$ cat config.mk
export PLATFORM = asap7
export DESIGN_NAME = cpu_trace_capture
export DESIGN_NICKNAME = d
export VERILOG_FILES = /design/src/rtl/cpu_trace_capture.sv
export SDC_FILE = /design/constraint.sdc
export NUM_CORES = 1
export LEC_CHECK = 0
export BUFFER_PORTS_ARGS = -buffer_cell BUFx2_ASAP7_75t_R
export CORE_AREA = 1 1 51.2 51.4
export CORNER = WC
export DETAILED_ROUTE_END_ITERATION = 10
export DIE_AREA = 0 0 52.2 52.4
export HOLD_SLACK_MARGIN = 8.0
export SYNTH_ARGS = -nofsm -noshare
export SYNTH_HDL_FRONTEND = slang
export SYNTH_SLANG_ARGS = --single-unit
$ cat constraint.sdc
# times in ps, capacitances in fF
create_clock -name clk -period 810 [get_ports clk]
set_input_delay 81 -clock clk [delete_from_list [all_inputs] [get_ports clk]]
set_output_delay 81 -clock clk [all_outputs]
set_load 2 [all_outputs]
$ cat src/rtl/cpu_trace_capture.sv
// Circular trace buffer for pc/instruction/address with PC-match trigger and oldest-first readout.
// Optional build macro CPU_TRACE_DEDUP_EN suppresses back-to-back duplicate samples.
module cpu_trace_capture #(
    parameter int DATA_W = 32,
    parameter int DEPTH  = 16,
    parameter int POST   = 4
) (
    input  logic                         clk,
    input  logic                         rst,
    input  logic                         sample_en,
    input  logic [DATA_W-1:0]            pc,
    input  logic [DATA_W-1:0]            instruction,
    input  logic [DATA_W-1:0]            address,
    input  logic                         arm,
    input  logic [DATA_W-1:0]            trig_pc,
    output logic                         busy,
    output logic                         done,
    output logic [$clog2(DEPTH+1)-1:0]   count,
    output logic [$clog2(DEPTH)-1:0]     trig_idx,
    output logic                         rd_valid,
    input  logic                         rd_ready,
    output logic [DATA_W-1:0]            rd_pc,
    output logic [DATA_W-1:0]            rd_instr,
    output logic [DATA_W-1:0]            rd_addr
);

    localparam int AW = $clog2(DEPTH);
    localparam int CW = $clog2(DEPTH+1);
    localparam int EW = 3 * DATA_W;

    typedef enum logic [1:0] {S_IDLE, S_ARMED, S_TRIG, S_DONE} state_t;

    state_t          state_q, state_d;
    logic [AW-1:0]   wr_ptr_q, rd_ptr_q, trig_idx_q;
    logic [CW-1:0]   count_q, post_left_q, rd_left_q;
    logic [EW-1:0]   mem [DEPTH];

    logic [EW-1:0]   smp;
    logic            dup, store, hit, finish;
    logic [AW-1:0]   wr_inc;
    logic [CW-1:0]   cnt_inc, tidx_full;

    assign smp     = {pc, instruction, address};
    assign hit     = (pc == trig_pc);
    assign store   = sample_en && !arm && !dup && (state_q == S_ARMED || state_q == S_TRIG);
    assign wr_inc  = wr_ptr_q + AW'(1);
    assign cnt_inc = (count_q == CW'(DEPTH)) ? count_q : count_q + CW'(1);
    assign tidx_full = cnt_inc - CW'(1) - CW'(POST);
    assign finish  = store && ((state_q == S_ARMED && hit && POST == 0) ||
                               (state_q == S_TRIG && post_left_q == CW'(1)));

`ifdef CPU_TRACE_DEDUP_EN
    logic          last_vld_q;
    logic [EW-1:0] last_q;

    assign dup = last_vld_q && (last_q == smp);

    always_ff @(posedge clk or posedge rst) begin
        if (rst)        last_vld_q <= 1'b0;
        else if (arm)   last_vld_q <= 1'b0;
        else if (store) last_vld_q <= 1'b1;
    end

    always_ff @(posedge clk) begin
        if (store) last_q <= smp;
    end
`else
    assign dup = 1'b0;
`endif

    always_ff @(posedge clk or posedge rst) begin
        if (rst) state_q <= S_IDLE;
        else     state_q <= state_d;
    end

    always_comb begin
        state_d = state_q;
        if (arm) begin
            state_d = S_ARMED;
        end else begin
            case (state_q)
                S_ARMED: if (store && hit) state_d = (POST == 0) ? S_DONE : S_TRIG;
                S_TRIG:  if (finish)       state_d = S_DONE;
                default: state_d = state_q;
            endcase
        end
    end

    always_comb begin
        busy     = (state_q == S_ARMED) || (state_q == S_TRIG);
        done     = (state_q == S_DONE);
        rd_valid = (state_q == S_DONE) && (rd_left_q != '0);
    end

    always_ff @(posedge clk or posedge rst) begin
        if (rst) begin
            wr_ptr_q    <= '0;
            count_q     <= '0;
            post_left_q <= '0;
            rd_ptr_q    <= '0;
            rd_left_q   <= '0;
            trig_idx_q  <= '0;
        end else if (arm) begin
            wr_ptr_q    <= '0;
            count_q     <= '0;
            post_left_q <= CW'(POST);
            rd_ptr_q    <= '0;
            rd_left_q   <= '0;
            trig_idx_q  <= '0;
        end else begin
            if (store) begin
                wr_ptr_q <= wr_inc;
                count_q  <= cnt_inc;
                if (state_q == S_TRIG) post_left_q <= post_left_q - CW'(1);
            end
            // Oldest entry sits count positions behind the post-write pointer.
            if (finish) begin
                trig_idx_q <= tidx_full[AW-1:0];
                rd_ptr_q   <= wr_inc - cnt_inc[AW-1:0];
                rd_left_q  <= cnt_inc;
            end else if (rd_valid && rd_ready) begin
                rd_ptr_q  <= rd_ptr_q + AW'(1);
                rd_left_q <= rd_left_q - CW'(1);
            end
        end
    end

    always_ff @(posedge clk) begin
        if (store) mem[wr_ptr_q] <= smp;
    end

    assign count    = count_q;
    assign trig_idx = trig_idx_q;
    assign {rd_pc, rd_instr, rd_addr} = mem[rd_ptr_q];

endmodule

-- Yosys cells after proc, flatten, opt, wreduce, memory -nomap -nowiden
Memory sizes are Yosys's and may differ from the RTL's.
Cells that the tools add are included.
- register bits: 29
- RAM bits: 1536
- input bits: 133
- word-level logic and storage cells: 63
- memories kept: 1
- memories (name ; depth ; width ; read ports ; clocked after Yosys merged registers in ; wr ports ; line ; text):
    mem ; 16 ; 96 ; 1 ; 0 ; 1 ; 36 ; logic [EW-1:0] mem [DEPTH];
- add/subtract/negate cells: 8
- eq/ne operators: 8
- multiplexer cells: 22
- reductions and logical operators: 17
- operators by type and width (cell ; count):
    $mux 5 ; 9
    $eq 32x32->1 ; 1
    $mux 4 ; 7
    $sub 5x1->5 const B ; 2
    $add 4x1->4 const B ; 2
    $logic_and 1x1->1 ; 7
    $mux 2 ; 3
    $reduce_bool 2->1 ; 3
    $reduce_bool 3->1 ; 2
    $add 5x1->5 const B ; 1
    $eq 5x1->1 const B ; 1
    $eq 5x5->1 const B ; 1
    $reduce_bool 5->1 ; 1
    $eq 2x2->1 const B ; 2
    $pmux 2 s2 ; 1
    $sub 4x1->4 const B ; 1
    $sub 4x3->4 const B ; 1
    $sub 4x4->4 ; 1
    $ne 3x2->1 const B ; 1
    $ne 3x3->1 const B ; 1
    $reduce_and 3->1 ; 1
    $eq 2x1->1 const B ; 1
    $mux 1 ; 2
    $reduce_and 2->1 ; 1
    other kinds (2) ; 2

-- Longest topological paths before layout
Gate-level depths: netlist (run 1).
- depth in word-level cells: 7
- gate-level depth with buffers: 11

-- Worst setup path after synthesis (run 1)
OpenSTA, ideal clock, no wires.
- path type: flip-flop to flip-flop
- start point: register state_q[1]
- end point: memory mem[2][1] (netlist bit)
- setup time: 28.4 ps
- arrival: 512.9 ps
- required time: 781.6 ps
- path slack: 268.7 ps
- cell stages (with the launch flop): 10
- buffers on the path: 3
- period minus slack after synthesis: 541.3 ps
- path through: DFFASRHQNx1 -> XOR2x2 -> NAND2x1 -> OR2x2 -> BUFx6f -> OR5x1 -> BUFx3 -> BUFx4f -> NAND2x1 -> OA21x2
- cells in the longest elaborated chain, start to end: 5
- elaborated cells between the ends (all ways): 6
- those cells by class: eq/ne: 2; mux: 2; reduce/logical: 2
- ends and longest elaborated chain (element ; line ; text):
    from (decl) ; 33 ; state_t state_q, state_d;
    from (signal assigned) ; 73 ; else state_q <= state_d;
    $eq 2x1->1 or $eq 2x2->1 (tied branches) ; - ;
    $logic_or 1x1->1 (*) ; - ;
    net busy ; 16 ; output logic busy,
    $logic_and 1x1->1 (*) ; 45 ; assign store = sample_en && !arm && !dup && (state_q == S_ARMED || state_q == S_TRIG);
    $mux 1 (*) ; 129 ; if (store) mem[wr_ptr_q] <= smp;
    $mux 1 (implied by the code) (*) ; 129 ;
    to (decl) ; 36 ;
The timed path passes the listed nets; every way through them passes the cells marked *.

-- Final worst setup path (run 1)
- start point: register rd_ptr_q[2]
- end point: output port rd_instr[8]
- cells in the longest elaborated chain, start to end: 1
- ends and longest elaborated chain (element ; line ; text):
    from (decl) ; 34 ; logic [AW-1:0] wr_ptr_q, rd_ptr_q, trig_idx_q;
    from (signal assigned) ; 119 ; rd_ptr_q <= wr_inc - cnt_inc[AW-1:0];
    from (signal assigned) ; 122 ; rd_ptr_q <= rd_ptr_q + AW'(1);
    $mem_v2 16x96 ; - ;
    to (decl) ; 23 ; output logic [DATA_W-1:0] rd_instr,
No other way between the ends.

==> results of run 1 <==
-- per-layer routing --
layer	global-route usage, %	vias up	part of all wire [%]	routed length [µm]
M1	-	25310	-	-
M2	26.17	37900	42	10380
M3	21.21	3464	48	11690
M4	1.867	313	8.4	2055
M5	1.327	8	1.6	382
M6	0	6	0.012	3
M7	0	-	0.049	12
-- cell type report --
class / instances / area, µm² / share of cell area (%)
tie cells: 29 / 1.268 / 0.1197
inverters: 46 / 2.158 / 0.2037
clock inverters: 19 / 3.106 / 0.2931
clock buffers: 150 / 50.52 / 4.768
multi-input cells: 5085 / 478.3 / 45.14
flip-flops and latches: 1565 / 458.9 / 43.31
repair buffers: 577 / 48.93 / 4.618
well taps: 560 / 16.33 / 1.541
-- sequential cells by signal, indices dropped and copies added, names as in the netlist --
signal	count
mem	1536
rd_ptr_q	4
post_left_q	5
rd_left_q	5
state_q	2
count	5
wr_ptr_q	4
trig_idx	4
-- power by group through the flow --
stage | Combinational (mW) | Clock, mW | Sequential [mW]
floorplan | 0.608 | 0 | 2.22
global placement | 0.739 | 0 | 2.23
detailed placement | 0.741 | 0 | 2.23
CTS | 0.754 | 1.78 | 2.17
global route | 0.787 | 1.83 | 2.18
finish | 0.749 | 1.76 | 2.17
-- per-stage QoR --
step                      utilization [%]  instance area (µm²)
after floorplan                         -                 1004
after global placement              39.63                998.4
after detailed placement            39.63                998.4
after CTS                           42.05                 1059
after global routing                42.05                 1060
final                               42.05                 1060
-- kinds of logic after synthesis --
kind of cell	Yosys count
AOI/OAI and AO/OA	2936
and+or+nand+nor	2109
DFF	1565
buffers and inverters	778
xor gates and xnor gates	39
adders and majority gates	1
other	1
-- cells in the final DEF (no fill, tap or decap), types with 5 or more instances in the layout --
cell and instances:
AND2x2 394, AND3x1 14, AND5x1 5, AO21x1 2217, AO221x1 391, AOI21x1 101, BUFx10 20, BUFx16f 9
BUFx2 445, BUFx24 93, BUFx3 34, BUFx4f 19, BUFx5 49, BUFx6f 58, DFFASRHQNx1 29, DFFHQNx1 1536
INVx1 42, INVx3 7, INVx5 6, NAND2x1 297, NOR2x1 1360, OA211x2 7, OA21x2 200, OAI22x1 8
OR2x2 10, OR3x1 8, OR4x1 5, OR5x1 7, TIEHIx1 29, XNOR2x2 18, XOR2x2 21
-- how the worst max path moves through the flow --
stage / startpoint / to / slack, ps / cells after the start
5_1_grt: rd_ptr_q[2]$_DFFE_PP0P_ / rd_instr[20] / 0.4 / 7
2_1_floorplan: state_q[1]$_DFFE_PP0P_ / mem[2][1]$_DFFE_PP_ / 269 / 9
4_1_cts: rd_ptr_q[2]$_DFFE_PP0P_ / rd_instr[20] / 11 / 7
6_report: rd_ptr_q[2]$_DFFE_PP0P_ / rd_instr[8] / 32 / 7
3_5_place_dp: state_q[1]$_DFFE_PP0P_ / mem[5][67]$_DFFE_PP_ / 128 / 8
3_3_place_gp: state_q[1]$_DFFE_PP0P_ / mem[5][71]$_DFFE_PP_ / 137 / 8
-- worst max-delay path: stages (launching register included) --
cell and delay [ps]:
DFFASRHQNx1 113, BUFx6f 72, BUFx5 100, AO21x1 56
AO221x1 49, NAND2x1 41, AO21x1 41, BUFx2 33
-- what timing repair did --
item / CTS / global route
endpoints found under the setup margin: 11 / 1
pin swaps: 0 / 0
endpoints found under the hold margin: 1457 / 0
setup buffers: 3 / 0
resized for setup: 1 / 1
hold buffers: 96 / 0
==> results.py, run 1 <==
metrics = {
    "outcome": {
        "status": "completed",
    },
    "floorplanning": {
        "die_x_um": 52.20,
        "std_cell_rows": 186,
        "core_mm2": 0.002519,
        "io_pins": 241,
        "chipHeight_um": 52.40,
        "initial_core_util_pct": 39.79,
        "dieArea_mm2": 0.002735,
    },
    "sta": {
        "min_period_over_period_pct": 96.04,
        "rsz0062_at_grt": "false",
        "setup_tns_ps": 0,
        "holdWs_ps": 32.02,
        "setup_viol": 0,
        "period_needed_ps": 777.9,
        "clock-skew-final_ps": 15.14,
        "fin_ws_ps": 32.08,
        "hold_viol": 0,
        "slew_violations": 0,
        "worst_slew_pin_slew_ps": 278.1,
        "fmax_mhz": 1285,
        "relSlewSlack_pct": 13.08,
    },
    "synth": {
        "synth_top_area_share_pct": 44.68,
        "yosys_most_used_dff": "DFFHQNx1",
        "synth-xor-area-share_pct": 0.6239,
        "synth_area_per_cell_um2": 0.1349,
        "yosys.area_share.adder_pct": 0.01309,
        "ys_top_cells_by_area": "DFFHQNx1 45%, AO21x1 19%, NOR2x1 12%, AO221x1 5.7%, BUFx2 4.2%",
        "yosys-top-cells-count": "2217 x AO21x1, 1536 x DFFHQNx1, 1360 x NOR2x1, 574 x BUFx2, 395 x AND2x2",
        "synth-compound-area-share_pct": 28.60,
        "synth.most_common_cell": "AO21x1",
        "async_flop_share_pct": 1.853,
        "synthCells": 7429,
        "yosysTopAreaCell": "DFFHQNx1",
        "synth_comb_area_leader": "compound AO/OA/AOI/OAI gates",
        "ys_types": 37,
        "synth.cell_area_mm2": 0.001002,
        "ys_ff_latch": 1565,
        "yosys.area_share.simple_pct": 18.47,
        "ys_seq_area_share_pct": 45.78,
        "yosys_warnings": 1,
    },
    "cts": {
        "root_buffer": "BUFx16f",
        "tritoncts": "done",
        "cts_sinks": 1565,
        "insertion_delay_ps": 138,
        "cts_buffer_depth": 3,
        "cts-htree-levels": 3,
        "numCtsBuffers": 91,
        "path_clk_slew_ps": 22,
    },
    "finish": {
        "fin_cells": 8031,
        "antenna_cells": 0,
        "area_growth_syn_to_layout_pct": 5.690,
        "fillers": 11710,
        "drive_gt1_share_pct": 18.83,
        "finish.net_count": 7528,
    },
    "power": {
        "p_per_area_mw_per_mm2": 4422,
        "peakVddDrop_uv": 2625,
        "comb_power_share_pct": 16.0,
        "power_leakage_nw": 13790,
        "cellInternalPower_mw": 3.559,
        "pwr-share-clk_pct": 37.6,
        "switching_share_pct": 23.74,
        "p_switching_mw": 1.112,
        "p_total_mw": 4.685,
        "p_seq_share_pct": 46.4,
    },
    "placement": {
        "gp_congestion": 0.5555,
        "dp.cells": 7763,
        "dp_slack_ps": 127.6,
        "io_buffers": 240,
        "place_hpwl_mm": 14.73,
    },
    "grt": {
        "grt_pass1_vias": 59580,
        "grt_max_degree": 84,
        "grt.overflow.total": 0,
        "grt_usage_pct": 10.41,
        "grt_pass1_wl_mm": 35.75,
    },
    "worst_hold_path": {
        "hold_end": "mem[12][66]$_DFFE_PP_",
        "hold_path.class": "in2reg",
        "holdCritStartpoint": "pc[2]",
        "hold_depth": 2,
    },
    "setup_path": {
        "reg2reg_slack_ps": 117,
        "r2r-start": "state_q[1]$_DFFE_PP0P_",
        "critical_path_peak_fanout": 59,
        "endpoint_kind": "output pin",
        "r2r-end": "mem[5][57]$_DFFE_PP_",
        "arrival_ps": 697,
        "setup.worst_path.start_class": "register",
        "r2r_cells": 8,
        "crit_type": "reg2out",
        "required_ps": 729,
    },
    "detailed_routing": {
        "first_pass_iters": 7,
        "drtAntennaViolNets": 0,
        "dr.first_iter.drc_count": 1834,
        "avgRoutedWirePerCell_um": 3.053,
        "route.detailed.drc": 0,
        "avgViaCountPerCell": 8.343,
        "num_vias": 67000,
        "finalWirelength_mm": 24.52,
    },
    "flow_run": {
        "cap_violations": 0,
    },
}
Power figures use the tool's default switching activity.
==> run 2, diff against run 1 <==
--- a/config.mk
+++ b/config.mk
@@ -6,11 +6,14 @@
 export NUM_CORES = 1
 export LEC_CHECK = 0
 export BUFFER_PORTS_ARGS = -buffer_cell BUFx2_ASAP7_75t_R
-export CORE_AREA = 1 1 51.2 51.4
+export CORE_AREA = 1 1 40.4 40.6
 export CORNER = WC
 export DETAILED_ROUTE_END_ITERATION = 10
-export DIE_AREA = 0 0 52.2 52.4
+export DIE_AREA = 0 0 41.4 41.6
 export HOLD_SLACK_MARGIN = 8.0
+export MAX_ROUTING_LAYER = M5
+export PLACE_DENSITY = 0.85
+export REMOVE_ABC_BUFFERS = 1
 export SYNTH_ARGS = -nofsm -noshare
 export SYNTH_HDL_FRONTEND = slang
 export SYNTH_SLANG_ARGS = --single-unit
==> run 2 against run 1 <==
Against the previous run:
- utilization rose by 25 points
- non-clock buffer count grew 57
- register-to-register slack got worse by 2 ps
- fmax down 0.90%
- setup slack got worse by 7.0 ps
- critical path type unchanged
==> results.py, run 2 (synthesis results as in run 1) <==
metrics = {
    "outcome": {
        "status": "completed",
    },
    "flow_run": {
        "cap_violations": 0,
    },
    "power": {
        "power_leakage_nw": 13380,
        "p_total_mw": 4.259,
        "peakVddDrop_uv": 1983,
        "p_per_area_mw_per_mm2": 4089,
    },
    "sta": {
        "relSlewSlack_pct": 9.612,
        "setup_viol": 0,
        "fmax_mhz": 1274,
        "min_period_over_period_pct": 96.91,
        "holdWs_ps": 19.10,
        "setup_tns_ps": 0,
        "hold_viol": 0,
        "rsz0062_at_grt": "false",
        "clock-skew-final_ps": 17.49,
        "period_needed_ps": 785.0,
        "slew_violations": 0,
        "worst_slew_pin_slew_ps": 289.2,
    },
    "placement": {
        "place_area_um2": 987.5,
        "place_hpwl_mm": 12.70,
        "io_buffers": 240,
        "gp_congestion": 0.6273,
    },
    "cts": {
        "tritoncts": "done",
        "numCtsBuffers": 84,
        "root_buffer": "BUFx8",
        "insertion_delay_ps": 160,
        "cts-htree-levels": 3,
        "path_clk_slew_ps": 25,
        "cts_sinks": 1565,
        "cts_buffer_depth": 3,
    },
    "finish": {
        "drive_gt1_share_pct": 19.25,
        "largest_register_ffs": 1536,
        "final_common_cell": "AO21x1",
        "utilization_pct": 67.12,
        "area_growth_syn_to_layout_pct": 3.899,
        "finish.net_count": 7579,
        "antenna_cells": 0,
        "final_area_mm2": 0.001042,
        "layout_common_cells": "2217 x AO21x1, 1536 x DFFHQNx1, 1360 x NOR2x1",
        "largest-register": "mem",
    },
    "setup_path": {
        "required_ps": 729,
        "max_stage_delay_ps": 94,
        "reg2reg_slack_ps": 115,
        "crit_slowest_cell": "DFFASRHQNx1",
        "arrival_ps": 704,
        "r2r-end": "mem[6][16]$_DFFE_PP_",
        "r2r_cells": 8,
        "r2r-start": "state_q[0]$_DFFE_PP0P_",
        "crit_type": "reg2out",
        "endpoint_kind": "output pin",
        "crit_chain": "BUFx6f, BUFx2, BUFx6f, AND2x2, AO21x1, AO221x1, NAND2x1, AO21x1, BUFx2",
        "setup.worst_path.start_class": "register",
        "critical_path_peak_fanout": 101,
    },
    "grt": {
        "grt_max_degree": 110,
        "grt_pass1_wl_mm": 33.67,
        "grt_pass1_vias": 60930,
        "grt.overflow.total": 0,
        "grt_usage_pct": 19.73,
    },
    "detailed_routing": {
        "drtAntennaViolNets": 0,
        "route.detailed.drc": 0,
        "avgRoutedWirePerCell_um": 2.843,
        "first_pass_iters": 7,
        "avgViaCountPerCell": 8.646,
        "finalWirelength_mm": 22.39,
        "num_vias": 68090,
        "dr.first_iter.drc_count": 2118,
    },
    "floorplanning": {
        "dieArea_mm2": 0.001722,
        "io_pins": 241,
        "initial_core_util_pct": 64.60,
        "core_mm2": 0.001552,
        "die_x_um": 41.40,
        "std_cell_rows": 146,
        "chipHeight_um": 41.60,
    },
    "worst_hold_path": {
        "holdCritStartpoint": "address[14]",
        "hold_end": "mem[1][14]$_DFFE_PP_",
        "hold_depth": 4,
        "hold_path.class": "in2reg",
    },
}
## run 2: changes by cell type in the layout (fill, tap and decap cells not counted), sizes merged
cell,delta
BUF,+34
INV,+5
## run 2: area by class of cell
cell class                      instances  area [µm²]
Fill cell                            7400       510.3
Multi-Input combinational cell       5085       478.4
Sequential cell                      1565       458.9
Timing Repair Buffer                  634       52.31
Clock buffer                          127       34.48
Tap cell                              366       10.67
Clock inverter                         23       3.295
Inverter                               46       2.187
Tie cell                               29       1.268
Timing Repair inverter                  1     0.08748
## run 2: worst max-delay path, delay by kind of cell, from the launching register on
| family | cells | cell delay (ps) |
|---|---|---|
| flip-flops | 1 | 94 |
| AND/OR/NAND/NOR | 2 | 97 |
| AO/OA/AOI/OAI | 3 | 122 |
| buffers and inverters | 4 | 178 |
## run 2: metrics by stage
stage | setup slack [ps] | std cells
3_3_place_gp | 127.8 | 7509
2_1_floorplan | -3054 | 6725
4_1_cts | 0.5447 | 7866
3_5_place_dp | 137.1 | 7509
6_report | 25.04 | 7876
5_1_grt | 4.788 | 7876
## run 2: worst max-delay path by stage
stage | slack, ps | endpoint | startpoint
final | 25 | rd_addr[24] | rd_ptr_q[1]$_DFFE_PP0P_
after global routing | 5 | rd_instr[12] | rd_ptr_q[1]$_DFFE_PP0P_
after CTS | 0.5 | rd_instr[16] | rd_ptr_q[0]$_DFFE_PP0P_
after detailed placement | 137 | rd_instr[27] | rd_ptr_q[1]$_DFFE_PP0P_
after global placement | 128 | rd_instr[27] | rd_ptr_q[1]$_DFFE_PP0P_
after floorplan | -3054 | rd_pc[30] | rd_ptr_q[1]$_DFFE_PP0P_
## run 2: timing repair
item	CTS	global route
endpoints found under the hold margin	1554	14
hold buffers	205	6
gates cloned	0	1
setup buffers	2	3
setup endpoints to repair	96	90
resized for setup	6	4
## run 2: routing by layer
| metal | wire length, µm | vias to the layer above | track usage [%] |
|---|---|---|---|
| M3 | 11110 | 5256 | 32.30 |
| M5 | 501 | 0 | 2.166 |
| M4 | 3084 | 400 | 2.849 |
| M2 | 7694 | 37040 | 36.21 |
| M6 | 0 | 0 | - |
| M7 | 0 | - | - |
| M1 | - | 25400 | - |
## run 2: where the power goes
| group | internal [mW] | total, mW | switching, mW |
|---|---|---|---|
| sequential | 2.06 | 2.17 | 0.104 |
| combinational | 0.397 | 0.746 | 0.342 |
| clock | 0.714 | 1.34 | 0.626 |
==> run 3, diff against run 2 <==
--- a/config.mk
+++ b/config.mk
@@ -5,14 +5,14 @@
 export SDC_FILE = /design/constraint.sdc
 export NUM_CORES = 1
 export LEC_CHECK = 0
-export BUFFER_PORTS_ARGS = -buffer_cell BUFx2_ASAP7_75t_R
 export CORE_AREA = 1 1 40.4 40.6
 export CORNER = WC
 export DETAILED_ROUTE_END_ITERATION = 10
 export DIE_AREA = 0 0 41.4 41.6
+export DONT_BUFFER_PORTS = 1
 export HOLD_SLACK_MARGIN = 8.0
 export MAX_ROUTING_LAYER = M5
-export PLACE_DENSITY = 0.85
+export PLACE_DENSITY = 0.83
 export REMOVE_ABC_BUFFERS = 1
 export SYNTH_ARGS = -nofsm -noshare
 export SYNTH_HDL_FRONTEND = slang
==> run 3 against run 2 <==
Against the previous run:
- global-route usage is 0.13 points higher
- fmax is 0.38% higher
- die area stayed put
- sequential cell count stayed put
- critical path depth stayed put
- first-iteration DRC count is 10% lower
- cell area is 0.35% higher
- power is 0.45% higher
- clock skew hardly changed
- combinational power is 3.5% lower
- worst hold slack better by 0.81 ps
- register-to-register slack worse by 32 ps
==> results.py, run 3 (synthesis results as in run 1) <==
metrics = {
    "cts": {
        "cts_sinks": 1565,
        "cts_buffer_depth": 3,
        "root_buffer": "BUFx8",
        "insertion_delay_ps": 161,
        "tritoncts": "done",
        "cts-htree-levels": 3,
        "path_clk_slew_ps": 24,
        "numCtsBuffers": 85,
    },
    "floorplanning": {
        "die_x_um": 41.40,
        "initial_core_util_pct": 64.60,
        "std_cell_rows": 146,
        "dieArea_mm2": 0.001722,
        "core_mm2": 0.001552,
        "chipHeight_um": 41.60,
        "io_pins": 241,
    },
    "setup_path": {
        "setup.worst_path.start_class": "register",
        "critical_path_peak_fanout": 40,
        "endpoint_kind": "output pin",
        "arrival_ps": 701,
        "crit_type": "reg2out",
        "required_ps": 729,
    },
    "power": {
        "power_leakage_nw": 13470,
        "p_total_mw": 4.278,
        "p_per_area_mw_per_mm2": 4093,
        "peakVddDrop_uv": 2456,
    },
    "sta": {
        "setup_viol": 0,
        "hold_viol": 0,
        "slew_violations": 0,
        "period_needed_ps": 782.0,
        "rsz0062_at_grt": "false",
        "worst_slew_pin_slew_ps": 275.9,
        "min_period_over_period_pct": 96.54,
        "fmax_mhz": 1279,
        "holdWs_ps": 19.91,
        "clock-skew-final_ps": 17.53,
        "relSlewSlack_pct": 13.77,
    },
    "worst_hold_path": {
        "hold_path.class": "in2reg",
    },
    "detailed_routing": {
        "dr.first_iter.drc_count": 1906,
        "route.detailed.drc": 0,
        "finalWirelength_mm": 22.48,
        "avgRoutedWirePerCell_um": 2.841,
        "first_pass_iters": 5,
        "drtAntennaViolNets": 0,
        "avgViaCountPerCell": 8.504,
        "num_vias": 67280,
    },
    "finish": {
        "finish.net_count": 7607,
        "fillers": 7387,
        "layout_common_cells": "2217 x AO21x1, 1536 x DFFHQNx1, 1360 x NOR2x1",
        "area_growth_syn_to_layout_pct": 4.261,
        "final_common_cell": "AO21x1",
        "antenna_cells": 0,
        "largest-register": "mem",
        "largest_register_ffs": 1536,
        "final_area_mm2": 0.001045,
        "drive_gt1_share_pct": 19.63,
        "fin_cells": 7911,
    },
    "grt": {
        "grt_pass1_wl_mm": 33.91,
        "grt.overflow.total": 0,
        "grt_pass1_vias": 61270,
        "grt_max_degree": 100,
        "grt_usage_pct": 19.85,
    },
    "placement": {
        "io_buffers": 0,
        "place_area_um2": 970.1,
        "dp.cells": 7270,
        "gp_congestion": 0.6011,
        "place_hpwl_mm": 12.71,
    },
    "flow_run": {
        "cap_violations": 0,
    },
    "outcome": {
        "status": "completed",
    },
}
[run 3: routing by layer]
metal | routed length [µm] | share of wire (%) | global-route usage (%)
M7 | 0 | 0 | -
M6 | 0 | 0 | -
M5 | 511 | 2.3 | 2.145
M4 | 2919 | 13 | 3.082
M3 | 11270 | 50 | 33.00
M2 | 7772 | 35 | 35.66
[run 3: final cells by class]
type	instances	area [µm²]	area share, %
multi-input combinational	5085	478.3	45.76
sequential	1565	458.9	43.91
timing repair buffer	661	54.16	5.182
clock buffer	138	36.55	3.497
tap	366	10.67	1.021
clock inverter	20	3.106	0.2971
inverter	46	2.172	0.2079
tie	29	1.268	0.1214
timing repair inverter	1	0.05832	0.005580
[run 3: stage by stage]
stage / TNS, ps / setup slack [ps] / utilization, %
6_report: 0 / 28.01 / 67.35
5_1_grt: 0 / 0.2376 / 67.35
4_1_cts: 0 / 0.2302 / 67.32
3_5_place_dp: 0 / 139.9 / 62.51
3_3_place_gp: 0 / 150.9 / 62.51
2_1_floorplan: -1256020 / -3054 / -
[run 3: worst max-delay path, stage by stage, from the launching register on]
cell and delay, ps:
DFFASRHQNx1 96, BUFx6f 41, BUFx3 35, NOR2x1 20
BUFx3 55, BUFx3 105, AO21x1 55, AO221x1 39
AOI21x1 21, AO21x1 51
[run 3: where the power goes]
part / leakage, nW / internal (mW) / switching, mW
combinational: 7500 / 0.381 / 0.331
clock: 818 / 0.753 / 0.632
sequential: 5150 / 2.06 / 0.104
total: 13500 / 3.20 / 1.07
[run 3: timing repair]
action / CTS / global route
endpoints found under the hold margin: 1594 / 15
gates cloned: 0 / 1
hold buffers: 475 / 3
resized for setup: 2 / 4
setup endpoints to repair: 61 / 78
setup buffers: 2 / 2
[run 3: worst paths after layout]
path | start | slack [ps] | endpoint | cells after the start
min in group asynchronous | rst | 21 | trig_idx[3]$_DFFE_PP0P_ | 4
max in group asynchronous | rst | 730 | rd_ptr_q[1]$_DFFE_PP0P_ | 4
max reg2reg | state_q[0]$_DFFE_PP0P_ | 83 | mem[0][73]$_DFFE_PP_ | 7
min reg2reg | rd_left_q[4]$_DFFE_PP0P_ | 83 | rd_left_q[4]$_DFFE_PP0P_ | 1
max | rd_ptr_q[1]$_DFFE_PP0P_ | 28 | rd_addr[21] | 9
min | address[12] | 20 | mem[5][12]$_DFFE_PP_ | 3
